[config.mk]
export PLATFORM = ihp-sg13g2
export DESIGN_NAME = logic_bist
export DESIGN_NICKNAME = d
export VERILOG_FILES = /design/src/rtl/alu_pkg.sv /design/src/rtl/lfsr32.sv /design/src/rtl/logic_bist.sv
export SDC_FILE = /design/constraint.sdc
export NUM_CORES = 1
export LEC_CHECK = 0
export CORE_ASPECT_RATIO = 1.25
export CORE_MARGIN = 25
export CORE_UTILIZATION = 25
export CTS_BUF_LIST = sg13g2_buf_8 sg13g2_buf_16
export DETAILED_ROUTE_END_ITERATION = 10
export DONT_BUFFER_PORTS = 1
export GPL_TIMING_DRIVEN = 0
export PLACE_DENSITY = 0.43
export SETUP_SLACK_MARGIN = 0.02
export SLEW_MARGIN = 20
export SYNTH_ARGS = -nofsm -noshare
export SYNTH_HDL_FRONTEND = slang
export SYNTH_SLANG_ARGS = --single-unit
[constraint.sdc]
create_clock -name clk -period 3 [get_ports clk]
set_input_delay 0.75 -clock clk [delete_from_list [all_inputs] [get_ports clk]]
set_output_delay 0.75 -clock clk [all_outputs]
set_load 0.005 [all_outputs]
[src/rtl/alu_pkg.sv]
// alu_pkg: op encodings, LFSR polynomial and BIST FSM states shared by the ALU BIST blocks
package alu_pkg;
  localparam logic [1:0] OP_AND = 2'd0;
  localparam logic [1:0] OP_OR  = 2'd1;
  localparam logic [1:0] OP_XOR = 2'd2;
  localparam logic [1:0] OP_NOR = 2'd3;
  localparam logic [31:0] LFSR_POLY = 32'h80200003;
  typedef enum logic [1:0] {IDLE, DRIVE, CHECK, DONE} state_t;
endpackage

[src/rtl/lfsr32.sv]
// lfsr32: 32-bit right-shifting Galois LFSR with seed load and step enable
module lfsr32
  import alu_pkg::*;
#(
  parameter logic [31:0] SEED = 32'h1
) (
  input  logic        clk,
  input  logic        rst_n,
  input  logic        load,
  input  logic        step,
  output logic [31:0] q
);
  always_ff @(posedge clk or negedge rst_n)
    if (!rst_n) q <= SEED;
    else if (load) q <= SEED;
    else if (step) q <= {1'b0, q[31:1]} ^ (q[0] ? LFSR_POLY : 32'h0);
endmodule

[src/rtl/logic_bist.sv]
// logic_bist: LFSR-driven self-test of the ALU bitwise units with golden compare and error capture
module logic_bist
  import alu_pkg::*;
#(
  parameter int          WIDTH       = 32,
  parameter int          NUM_VECTORS = 16,
  parameter logic [31:0] SEED_A      = 32'hF114002A,
  parameter logic [31:0] SEED_B      = 32'hDBB44050
) (
  input  logic             clk,
  input  logic             rst_n,
  input  logic             start,
  output logic [WIDTH-1:0] first,
  output logic [WIDTH-1:0] second,
  output logic [1:0]       op_sel,
  input  logic [WIDTH-1:0] result,
  output logic             busy,
  output logic             done,
  output logic             pass,
  output logic [7:0]       err_count,
  output logic [7:0]       fail_index
);
  state_t state, state_nx;
  logic [7:0] vec;
  logic [1:0] op;
  logic [31:0] lfsr_a, lfsr_b;
  logic [WIDTH-1:0] golden;
  logic go, last_op, last_vec, mismatch;
  assign go       = start && (state == IDLE || state == DONE);
  assign last_op  = op == OP_NOR;
  assign last_vec = vec == 8'(NUM_VECTORS - 1);
  assign op_sel   = op;
  // operands read as zero outside a run so reset/idle outputs are all-zero
  assign first  = busy ? WIDTH'(lfsr_a) : '0;
  assign second = busy ? WIDTH'(lfsr_b) : '0;
  assign golden = op == OP_AND ? first & second :
                  op == OP_OR  ? first | second :
                  op == OP_XOR ? first ^ second : ~(first | second);
  assign mismatch = state == CHECK && result != golden;
  lfsr32 #(.SEED(SEED_A)) u_lfsr_a (
    .clk(clk), .rst_n(rst_n), .load(go),
    .step(state == CHECK && last_op && !last_vec), .q(lfsr_a)
  );
  lfsr32 #(.SEED(SEED_B)) u_lfsr_b (
    .clk(clk), .rst_n(rst_n), .load(go),
    .step(state == CHECK && last_op && !last_vec), .q(lfsr_b)
  );
  always_ff @(posedge clk or negedge rst_n)
    if (!rst_n) state <= IDLE;
    else state <= state_nx;
  always_comb begin
    state_nx = state;
    busy     = state == DRIVE || state == CHECK;
    done     = state == DONE;
    pass     = state == DONE && err_count == 8'd0;
    case (state)
      IDLE, DONE: state_nx = go ? DRIVE : state;
      DRIVE:      state_nx = CHECK;
      default:    state_nx = last_op && last_vec ? DONE : DRIVE;
    endcase
  end
  always_ff @(posedge clk or negedge rst_n)
    if (!rst_n) begin
      vec        <= '0;
      op         <= '0;
      err_count  <= '0;
      fail_index <= 8'hFF;
    end else if (go) begin
      vec        <= '0;
      op         <= '0;
      err_count  <= '0;
      fail_index <= 8'hFF;
    end else if (state == CHECK) begin
      op <= op + 2'd1;
      if (last_op && !last_vec) vec <= vec + 8'd1;
      if (mismatch && err_count != 8'hFF) err_count <= err_count + 8'd1;
      // a zero count means this is the first mismatch of the run
      if (mismatch && err_count == 8'd0) fail_index <= {vec[5:0], op};
    end
endmodule

==> results of run 1 <==
==> registers in the layout (all words and copies together), names as in the netlist <==
name        count
err_count       8
u_lfsr_a.q     32
fail_index      8
u_lfsr_b.q     32
state           2
vec             8
op_sel          2
==> cell type report <==
class                   instances  area [sq um]
inverters                      72           394
repair buffers                 70           586
fillers                      3373         34800
plain buffers                 120           982
multi-input cells             657          6420
flip-flops and latches         92          4510
clock inverters                 4          21.8
clock buffers                  17           749
==> stage by stage <==
stage	hold WS [ns]	utilization [%]	power (mW)	worst slack [ns]
final	0.328	28.2	6.54	0.171
after CTS	0.331	27.9	6.52	0.0251
after detailed placement	0.323	26.3	5.25	-0.247
after global routing	0.352	28.2	6.95	0.0358
after global placement	0.315	25.3	5.10	0.318
after floorplan	0.283	-	4.27	1.08
==> per-layer routing <==
| metal | GRT usage [%] | vias to the layer above | wire (microns) |
|---|---|---|---|
| Metal1 | - | 3514 | - |
| Metal2 | 20.3 | 3566 | 22100 |
| Metal3 | 12.5 | 359 | 19800 |
| Metal4 | 0.297 | 9 | 3310 |
| Metal5 | 0.00937 | - | 59 |
==> cell families (layout without fill, tap and decap cells) <==
group	after synthesis	after routing	synth area share, %
and+or+nand+nor	416	416	31.0
AOI/OAI and AO/OA	217	217	17.8
buffers and inverters	192	283	11.2
DFF	92	92	36.8
xor gates and xnor gates	14	14	1.66
muxes	10	10	1.48
==> worst paths after layout <==
kind	from	endpoint	slack (ns)	cells after the start
worst max-delay path	op_sel[0]	fail_index[3]	0.17	17
worst min-delay path	u_lfsr_b.q[9]	u_lfsr_b.q[9]	0.33	2
worst max register to register	op_sel[0]	fail_index[3]	0.17	17
worst min register to register	u_lfsr_b.q[9]	u_lfsr_b.q[9]	0.33	2
max in group asynchronous	rst_n	fail_index[7]	2.33	0
min in group asynchronous	rst_n	u_lfsr_a.q[16]	0.57	0
==> power by group through the flow <==
stage                     registers, mW  logic, mW  clock network (mW)
final                              2.46       2.83                1.24
after global placement             2.48       2.63                   0
after floorplan                    2.42       1.85                   0
after detailed placement           2.48       2.76                   0
after global routing               2.50       3.14                1.31
after CTS                          2.47       2.79                1.26
==> timing repair <==
action,in CTS,in global routing
gates resized for setup,14,24
hold buffers,0,0
setup buffers,0,3
pin swaps,0,4
setup endpoints to repair,51,37
==> synth_stat cells <==
cell | n | area share (%)
or2_1 | 3 | 0.22
a21oi_1 | 34 | 2.5
nor3_1 | 47 | 3.5
mux2_1 | 10 | 1.5
inv_1 | 71 | 3.2
or4_1 | 1 | 0.12
o21ai_1 | 139 | 10
a221oi_1 | 33 | 3.9
xnor2_1 | 10 | 1.2
inv_2 | 1 | 0.059
and4_1 | 4 | 0.47
a22oi_1 | 6 | 0.53
nand2_1 | 28 | 1.7
nor4_1 | 33 | 2.9
xor2_1 | 4 | 0.47
nand2b_1 | 34 | 2.5
dfrbpq_1 | 92 | 37
buf_2 | 17 | 1.3
buf_1 | 95 | 5.6
nor2b_1 | 22 | 1.6
and2_1 | 15 | 1.1
buf_8 | 2 | 0.39
nor2_1 | 93 | 5.5
nor2_2 | 2 | 0.18
a21o_1 | 5 | 0.52
buf_4 | 6 | 0.71
nand3_1 | 87 | 6.4
or3_1 | 14 | 1.5
nand4_1 | 9 | 0.80
and3_1 | 24 | 2.5
==> critical path, delay by kind of cell (launching register included) <==
kind | cells | cell delay [ns]
AO/OA/AOI/OAI | 1 | 0.05
buffers and inverters | 8 | 1.11
flip-flops | 1 | 0.21
multiplexers | 1 | 0.14
AND/OR/NAND/NOR | 7 | 1.20
==> results.toml, run 1 <==
[run]
maxCapViolCount = 0

[setup_path]
crit_chain = "buf_4 -> buf_2 -> buf_1 -> buf_1 -> buf_2 -> nand2b_1 -> o21ai_1 -> nand3_1 -> and3_1 -> nor4_1 -> nand4_1 -> or4_1 -> buf_4 -> buf_1 -> and4_1 -> buf_4 -> mux2_1"
crit_arrival_ns = 3.02
endpoint_kind = "flop"
cp_max_fo = 8
start_kind = "flop"
criticalPathCategory = "reg -> reg"
cpMaxStageDelayCell = "nor4_1"
critPathRequiredTime_ns = 3.19
max_stage_delay_ns = 0.27

[sta]
rsz0062_at_grt = "false"
fin_setup_tns_ns = 0
worst_pin_slew_ns = 0.437
fin_crit_sh_pct = 94.3
setup_viol = 0
skew_ns = 0.00542
fmax_mhz = 353
hold_viol_final = 0
drv_fanout = 1
slew_headroom_pct = 82.6
slew_violations = 0
period_needed_ns = 2.83

[detailed_routing]
vias = 7448
avgRoutedWirePerCell_microns = 43.8
wl_microns = 45200
routed_via_density = 7.22
firstDrtPassIters = 5
ant_nets = 0
drcViolationCount = 0
dr.first_iter.drc_count = 682

[clocking]
cts_sinks = 92
clkSlewWorstSetupHoldPaths_ns = 0.03
clk_latency_ns = 0.30
cts_htree_levels = 4
clk_path_buf_depth = 2
root_buffer = "buf_8"
cts_tree = "done"
cts_made_buffers = 17

[placed_design]
place_hpwl_microns = 35700
portBuffers = 0
place.gp.congestion = 0.527
place_area_sq_um = 12700
place_inst = 1008

[power_and_ir_drop]
clockPowerShare_pct = 19.0
sw_frac_of_total_pct = 36.8
power_frac_comb_pct = 43.4
power_frac_seq_pct = 37.7
p_leak_nw = 2230
powerDensity_nw_per_um2 = 479
p_switching_mw = 2.41
peakVddDrop_v = 0.00476
p_int_mw = 4.13

[die]
dieArea_sq_um = 73700
io_pins = 120
start_util_pct = 25.3
core_sq_um = 48500
die_height_microns = 297
taps = 0
dieWidth_microns = 248
num_rows = 65

[finish]
final_common_cell = "o21ai_1"
layout.nets = 1065
antenna_cells = 0
finalNonFillerCells = 1032
drive_gt1_share_pct = 7.46
final_area_sq_um = 13700
layout_common_cells = "o21ai_1 (139), buf_1 (138), nor2_1 (93), dfrbpq_1 (92), nand3_1 (87)"
areaGrowthSynthToFinish_pct = 11.6

[status]
violations = "max-fanout violations"
status = "finished, violations left"

[grt]
grt_overflow_total = 0
grt_pass1_vias = 7068
grt_first_pass_wirelength_microns = 63200
grt_max_degree = 93
grt_use_total_pct = 8.06
antenna_found_initial = 0

[worst_hold_path]
min_path_type = "reg -> reg"

[logic_synthesis]
avgSynthCellArea_sq_um = 13.0
ys_seq_area_share_pct = 36.8
synth.cell_area_sq_um = 12200
synth.distinct_cells = 30
syn_nets = 976
yosys_warnings = 1
synthCells = 941
ys_seq_elements = 92
Power figures use the tool's default switching activity.
==> run 2: changes to the inputs <==
--- a/config.mk
+++ b/config.mk
@@ -5,6 +5,7 @@
 export SDC_FILE = /design/constraint.sdc
 export NUM_CORES = 1
 export LEC_CHECK = 0
+export ABC_AREA = 1
 export CORE_ASPECT_RATIO = 1.25
 export CORE_MARGIN = 25
 export CORE_UTILIZATION = 25
==> results.toml, run 2 <==
[status]
status = "finished, violations left"
violations = "max-fanout violations"

[setup_path]
r2r_end = "fail_index[0]"
cp_max_fo = 8
crit_chain = "buf_8 -> xor2_1 -> buf_2 -> buf_8 -> buf_1 -> buf_8 -> buf_2 -> nand2_1 -> o21ai_1 -> xnor2_1 -> xnor2_1 -> nand2_1 -> nor2_1 -> nand2_2 -> nor2_2 -> nand2_2 -> nand3_1 -> buf_8 -> buf_2 -> nand3_1 -> nand2_2"
worstRegToRegCells = 21
start_kind = "flop"
cpMostUsedCell = "buf_8"
max_stage_delay_ns = 0.26
rrSetupSlack_ns = 0.25
crit_arrival_ns = 2.94
criticalPathCategory = "reg -> reg"
cpMaxStageDelayCell = "buf_1"
timing.rr.start = "state[0]"
endpoint_kind = "flop"
critPathRequiredTime_ns = 3.19

[logic_synthesis]
synth_top_area_share_pct = 39.0
synth_area_leader_cell = "dfrbpq_1"
ys_seq_area_share_pct = 39.0
synth_most_common_cell = "nand2_1"
yosys_warnings = 1
synth_mux_area_share_pct = 0
synth_compound_area_share_pct = 11.3
synth_comb_area_leader = "simple AND/OR/NAND/NOR gates"
avgSynthCellArea_sq_um = 12.3
yosys-top-cells-count = "nand2_1 (264), inv_1 (126), o21ai_1 (95)"
syn_nets = 976
synth_top_flop_cell = "dfrbpq_1"
synth.cell_area_sq_um = 11600
synth_area_leaders = "dfrbpq_1 (39%), nand2_1 (17%), o21ai_1 (7.5%), inv_1 (5.9%), nand3_1 (5.9%)"
synthCells = 941
synth.distinct_cells = 32
yosys.area_share.simple_pct = 35.3
ys_seq_elements = 92
synth-xor-area-share_pct = 3.26

[placed_design]
place.gp.congestion = 0.511
place_hpwl_microns = 31300
place_inst = 984
portBuffers = 0
place_area_sq_um = 11900

[grt]
grt_use_metal3_pct = 11.3
grt_use_metal4_pct = 0.122
gr-usage-metal2_pct = 18.5
grt_pass1_vias = 6292
top_usage_layer = "Metal2"
grt_first_pass_wirelength_microns = 54000
grt_overflow_total = 0
antenna_found_initial = 0
grt_use_total_pct = 7.30
grt_max_degree = 93

[detailed_routing]
routed_via_density = 6.25
drcViolationCount = 0
wl_microns = 39000
firstDrtPassIters = 6
vias = 6321
avgRoutedWirePerCell_microns = 38.5
dr.first_iter.drc_count = 359
ant_nets = 0

[die]
start_util_pct = 25.3
taps = 0
dieArea_sq_um = 70400
dieWidth_microns = 242
io_pins = 120
die_height_microns = 290
core_sq_um = 45600
num_rows = 63

[worst_hold_path]
min_path_type = "reg -> reg"
min_to = "u_lfsr_b.q[4]"
hold_path_depth = 1
hold_path.startpoint = "u_lfsr_b.q[5]"

[power_and_ir_drop]
powerDensity_nw_per_um2 = 538
peakVddDrop_v = 0.00755
p_leak_nw = 2090

[sta]
rsz0062_at_grt = "false"
fin_crit_sh_pct = 91.7
skew_ns = 0.00804
fmax_mhz = 364
hold_viol_final = 0
fin_setup_tns_ns = 0
period_needed_ns = 2.75
drv_fanout = 1
slew_violations = 0
setup_viol = 0
worst_pin_slew_ns = 0.333
slew_headroom_pct = 86.7

[run]
maxCapViolCount = 0

[clocking]
cts_made_buffers = 17
cts_htree_levels = 4
cts_tree = "done"
clkSlewWorstSetupHoldPaths_ns = 0.03
hold_buffers = 0
clk_path_buf_depth = 2
cts_sinks = 92
root_buffer = "buf_8"
clk_latency_ns = 0.31

[finish]
antenna_cells = 0
finalNonFillerCells = 1012
areaGrowthSynthToFinish_pct = 10.5
layout_common_cells = "nand2_1 (264), inv_1 (130), o21ai_1 (95), dfrbpq_1 (92), nor2_1 (82)"
layout.nets = 1045
largest_registers = "u_lfsr_a.q x32, u_lfsr_b.q x32"
drive_gt1_share_pct = 10.4
final_common_cell = "nand2_1"
final_area_sq_um = 12800
## run 2: where the power goes
part	switching (mW)	total [mW]	internal, mW
Sequential	0.185	2.26	2.07
Combinational	2.24	3.38	1.14
Clock	0.426	1.23	0.803
## run 2: stage by stage
stage | worst slack, ns | utilization [%] | hold WS [ns] | total power [mW]
2_1_floorplan | 1.26 | - | 0.266 | 4.26
6_report | 0.249 | 28.0 | 0.292 | 6.87
3_5_place_dp | -0.421 | 26.0 | 0.282 | 5.60
3_3_place_gp | 0.520 | 25.3 | 0.280 | 5.35
4_1_cts | 0.0269 | 27.8 | 0.283 | 6.89
5_1_grt | 0.0247 | 28.0 | 0.312 | 7.35
## run 2: cells by family (layout without fill, tap and decap cells)
group	count (synthesis)	after routing
xor+xnor	26	26
buf+inv	176	247
flops	92	92
compound gates	141	141
simple gates	506	506
## run 2: repair_timing
| action | 4_1_cts | 5_1_grt |
|---|---|---|
| pin swaps | 2 | 2 |
| gates resized for setup | 8 | 10 |
| setup buffers | 2 | 5 |
| endpoints found under the setup margin | 95 | 52 |
## run 2: worst max-delay path by stage
stage / startpoint / endpoint / slack [ns] / depth (start not counted)
floorplan: state[0] / fail_index[0] / 1.26 / 17
global placement: state[0] / fail_index[0] / 0.52 / 16
detailed placement: op_sel[0] / fail_index[2] / -0.42 / 20
CTS: op_sel[0] / u_lfsr_a.q[3] / 0.03 / 18
global route: state[0] / fail_index[0] / 0.02 / 21
finish: state[0] / fail_index[0] / 0.25 / 21
## run 2: area by class of cell
type                       instances  area, sq um
sequential                        92         4510
inverter                         129          722
timing repair buffer              50          432
clock inverter                     4         21.8
multi-input combinational        673         5770
fill                            3220        32800
clock buffer                      17          749
buffer                            47          568
## run 2: critical path: cells and delay by family, from the launching register on
| kind | cells | cell delay [ns] |
|---|---|---|
| xor+xnor | 3 | 0.36 |
| buf+inv | 8 | 1.15 |
| compound gates | 1 | 0.12 |
| simple gates | 9 | 0.83 |
| flops | 1 | 0.19 |
## run 2: layer usage
layer / share of wire, % / wire (microns)
Metal2: 53 / 20700
Metal3: 44 / 17100
Metal4: 3.1 / 1210
Metal5: 0.0051 / 2
==> run 3: changes to the inputs <==
--- a/config.mk
+++ b/config.mk
@@ -6,7 +6,7 @@
 export NUM_CORES = 1
 export LEC_CHECK = 0
 export ABC_AREA = 1
-export CORE_ASPECT_RATIO = 1.25
+export CORE_ASPECT_RATIO = 0.75
 export CORE_MARGIN = 25
 export CORE_UTILIZATION = 25
 export CTS_BUF_LIST = sg13g2_buf_8 sg13g2_buf_16
@@ -18,4 +18,5 @@
 export SLEW_MARGIN = 20
 export SYNTH_ARGS = -nofsm -noshare
 export SYNTH_HDL_FRONTEND = slang
+export SYNTH_HIERARCHICAL = 1
 export SYNTH_SLANG_ARGS = --single-unit
==> constraint.sdc (replaced) <==
create_clock -name clk -period 2.6 [get_ports clk]
set_input_delay 0.65 -clock clk [delete_from_list [all_inputs] [get_ports clk]]
set_output_delay 0.65 -clock clk [all_outputs]
set_load 0.005 [all_outputs]
==> results.toml, run 3 <==
[status]
status = "finished, violations left"
violations = "max-fanout violations"

[finish]
areaGrowthSynthToFinish_pct = 12.7
antenna_cells = 0
final_common_cell = "nand2_1"
layout_common_cells = "nand2_1 (226), inv_1 (143), nand3_1 (106), dfrbpq_1 (91), nand2_2 (85)"
drive_gt1_share_pct = 19.5
layout.nets = 1082
largest_registers = "u_lfsr_a/q x32, u_lfsr_b/q x32"
fillCellCount = 3327
finalNonFillerCells = 1049

[setup_path]
endpoint_kind = "flop"
worstRegToRegCells = 20
r2r_end = "fail_index[4]"
start_kind = "flop"
timing.rr.start = "op_sel[0]"
cp_max_fo = 8
critPathRequiredTime_ns = 2.79
criticalPathCategory = "reg -> reg"
rrSetupSlack_ns = 0.17
crit_arrival_ns = 2.62

[sta]
hold_viol_final = 0
rsz0062_at_grt = "false"
setup_viol = 0
skew_ns = 0.00430
timing.hold.ws_ns = 0.290
drv_fanout = 1
period_needed_ns = 2.43
fin_crit_sh_pct = 93.4
worst_pin_slew_ns = 0.272
layout_setup_ws_ns = 0.170
slew_headroom_pct = 89.2
slew_violations = 0
fmax_mhz = 412

[detailed_routing]
routed_via_density = 6.08
drcViolationCount = 0
avgRoutedWirePerCell_microns = 37.1
firstDrtPassIters = 4
ant_nets = 0
vias = 6377
wl_microns = 38900
dr.first_iter.drc_count = 293

[power_and_ir_drop]
powerDensity_nw_per_um2 = 602
power_mw = 8.26
p_leak_nw = 2200
peakVddDrop_v = 0.0191

[logic_synthesis]
synth_comb_area_leader = "simple AND/OR/NAND/NOR gates"
synth.distinct_cells = 30
synth_area_leader_cell = "dfrbpq_1"
yosys.area_share.simple_pct = 38.3
ys_seq_area_share_pct = 37.0
synth_top_area_share_pct = 37.0
synth_mux_area_share_pct = 0
synthCells = 975
syn_nets = 1010
synth-xor-area-share_pct = 2.74
synth_top_flop_cell = "dfrbpq_1"
yosys-top-cells-count = "nand2_1 (251), inv_1 (140), nand3_1 (106)"
synth_compound_area_share_pct = 8.45
avgSynthCellArea_sq_um = 12.5
ys_seq_elements = 92
synth.cell_area_sq_um = 12200
synth_most_common_cell = "nand2_1"
synth_area_leaders = "dfrbpq_1 (37%), nand2_1 (15%), nand3_1 (7.9%), inv_1 (6.3%), o21ai_1 (5.9%)"
yosys_warnings = 5

[clocking]
cts_tree = "done"
cts_sinks = 92
clkSlewWorstSetupHoldPaths_ns = 0.03
cts_made_buffers = 17
cts_htree_levels = 4
root_buffer = "buf_8"
clk_path_buf_depth = 2
clk_latency_ns = 0.30
hold_buffers = 0

[die]
start_util_pct = 25.4
dieArea_sq_um = 73500
num_rows = 50
core_sq_um = 48000
taps = 0
die_height_microns = 241
io_pins = 120
dieWidth_microns = 305

[run]
maxCapViolCount = 0

[placed_design]
place_hpwl_microns = 31800
portBuffers = 0
place.gp.congestion = 0.525
place_inst = 1020
pre_cts_ws_ns = -0.695

[grt]
grt_first_pass_wirelength_microns = 55000
antenna_found_initial = 0
grt_use_total_pct = 6.99
grt_overflow_total = 0
grt_pass1_vias = 6677
grt_max_degree = 93

[worst_hold_path]
min_to = "u_lfsr_b/q[25]"
hold_path_depth = 2
min_path_type = "reg -> reg"
hold_path.startpoint = "u_lfsr_b/q[25]"
-- run 3: cells by family after synthesis --
family                 after synthesis
flip-flops                          92
XOR/XNOR                            23
buffers and inverters              193
AO/OA/AOI/OAI                      112
AND/OR/NAND/NOR                    555
-- run 3: report_power, final --
group | internal [mW] | switching, mW
clock network | 0.926 | 0.465
registers | 2.33 | 0.185
logic | 1.72 | 2.63
-- run 3: metrics by stage --
stage	util, %	setup TNS (ns)	cell area (sq um)
after floorplan	-	0	12200
after global placement	25.4	0	12200
after detailed placement	26.0	-21.33	12500
after CTS	28.1	0	13500
after global routing	28.6	0	13700
final	28.6	0	13700
-- run 3: layout make-up --
type                       count  area [sq um]  share of cell area (%)
buffer                        45           840                    6.12
multi-input combinational    690          6180                    45.0
clock buffer                  17           749                    5.46
sequential                    92          4510                    32.9
clock inverter                 4          21.8                   0.159
inverter                     148           836                    6.10
timing repair buffer          53           586                    4.27
-- run 3: critical path, stage by stage (launching register included) --
cell and delay [ns]:
dfrbpq_2 0.20, buf_4 0.10, buf_2 0.12, inv_2 0.08, nor2_2 0.13, buf_2 0.20
inv_1 0.12, nand2_1 0.07, o21ai_1 0.06, xnor2_1 0.21, nor2b_2 0.17, nand3_1 0.10
nor2_2 0.08, nand2_2 0.08, buf_8 0.09, buf_4 0.09, nand3_1 0.07, buf_8 0.09
buf_4 0.12, nand3_1 0.10, nand2_2 0.04
-- run 3: timing repair --
action / in CTS / in global routing
gates resized for setup: 59 / 37
gates cloned: 0 / 0
endpoints found under the setup margin: 71 / 23
setup buffers: 3 / 5
pin swaps: 4 / 8
-- run 3: how the worst max path moves through the flow --
stage                    from       endpoint  depth (start not counted)  slack (ns)
floorplan            state[0]  fail_index[2]                         20        0.89
global placement    op_sel[0]  fail_index[7]                         17        0.38
detailed placement   state[0]  fail_index[0]                         25       -0.70
CTS                  state[0]  fail_index[7]                         25        0.02
global route         state[0]  fail_index[4]                         24        0.02
finish              op_sel[0]  fail_index[4]                         20        0.17
-- run 3: metal layers --
metal / GRT usage [%] / vias to the layer above / wire length, microns / part of all wire, %
Metal1: - / 3248 / - / -
Metal2: 15.6 / 3034 / 18600 / 48
Metal3: 12.6 / 89 / 19400 / 50
Metal4: 0 / 6 / 711 / 1.8
Metal5: 0 / - / 139 / 0.36
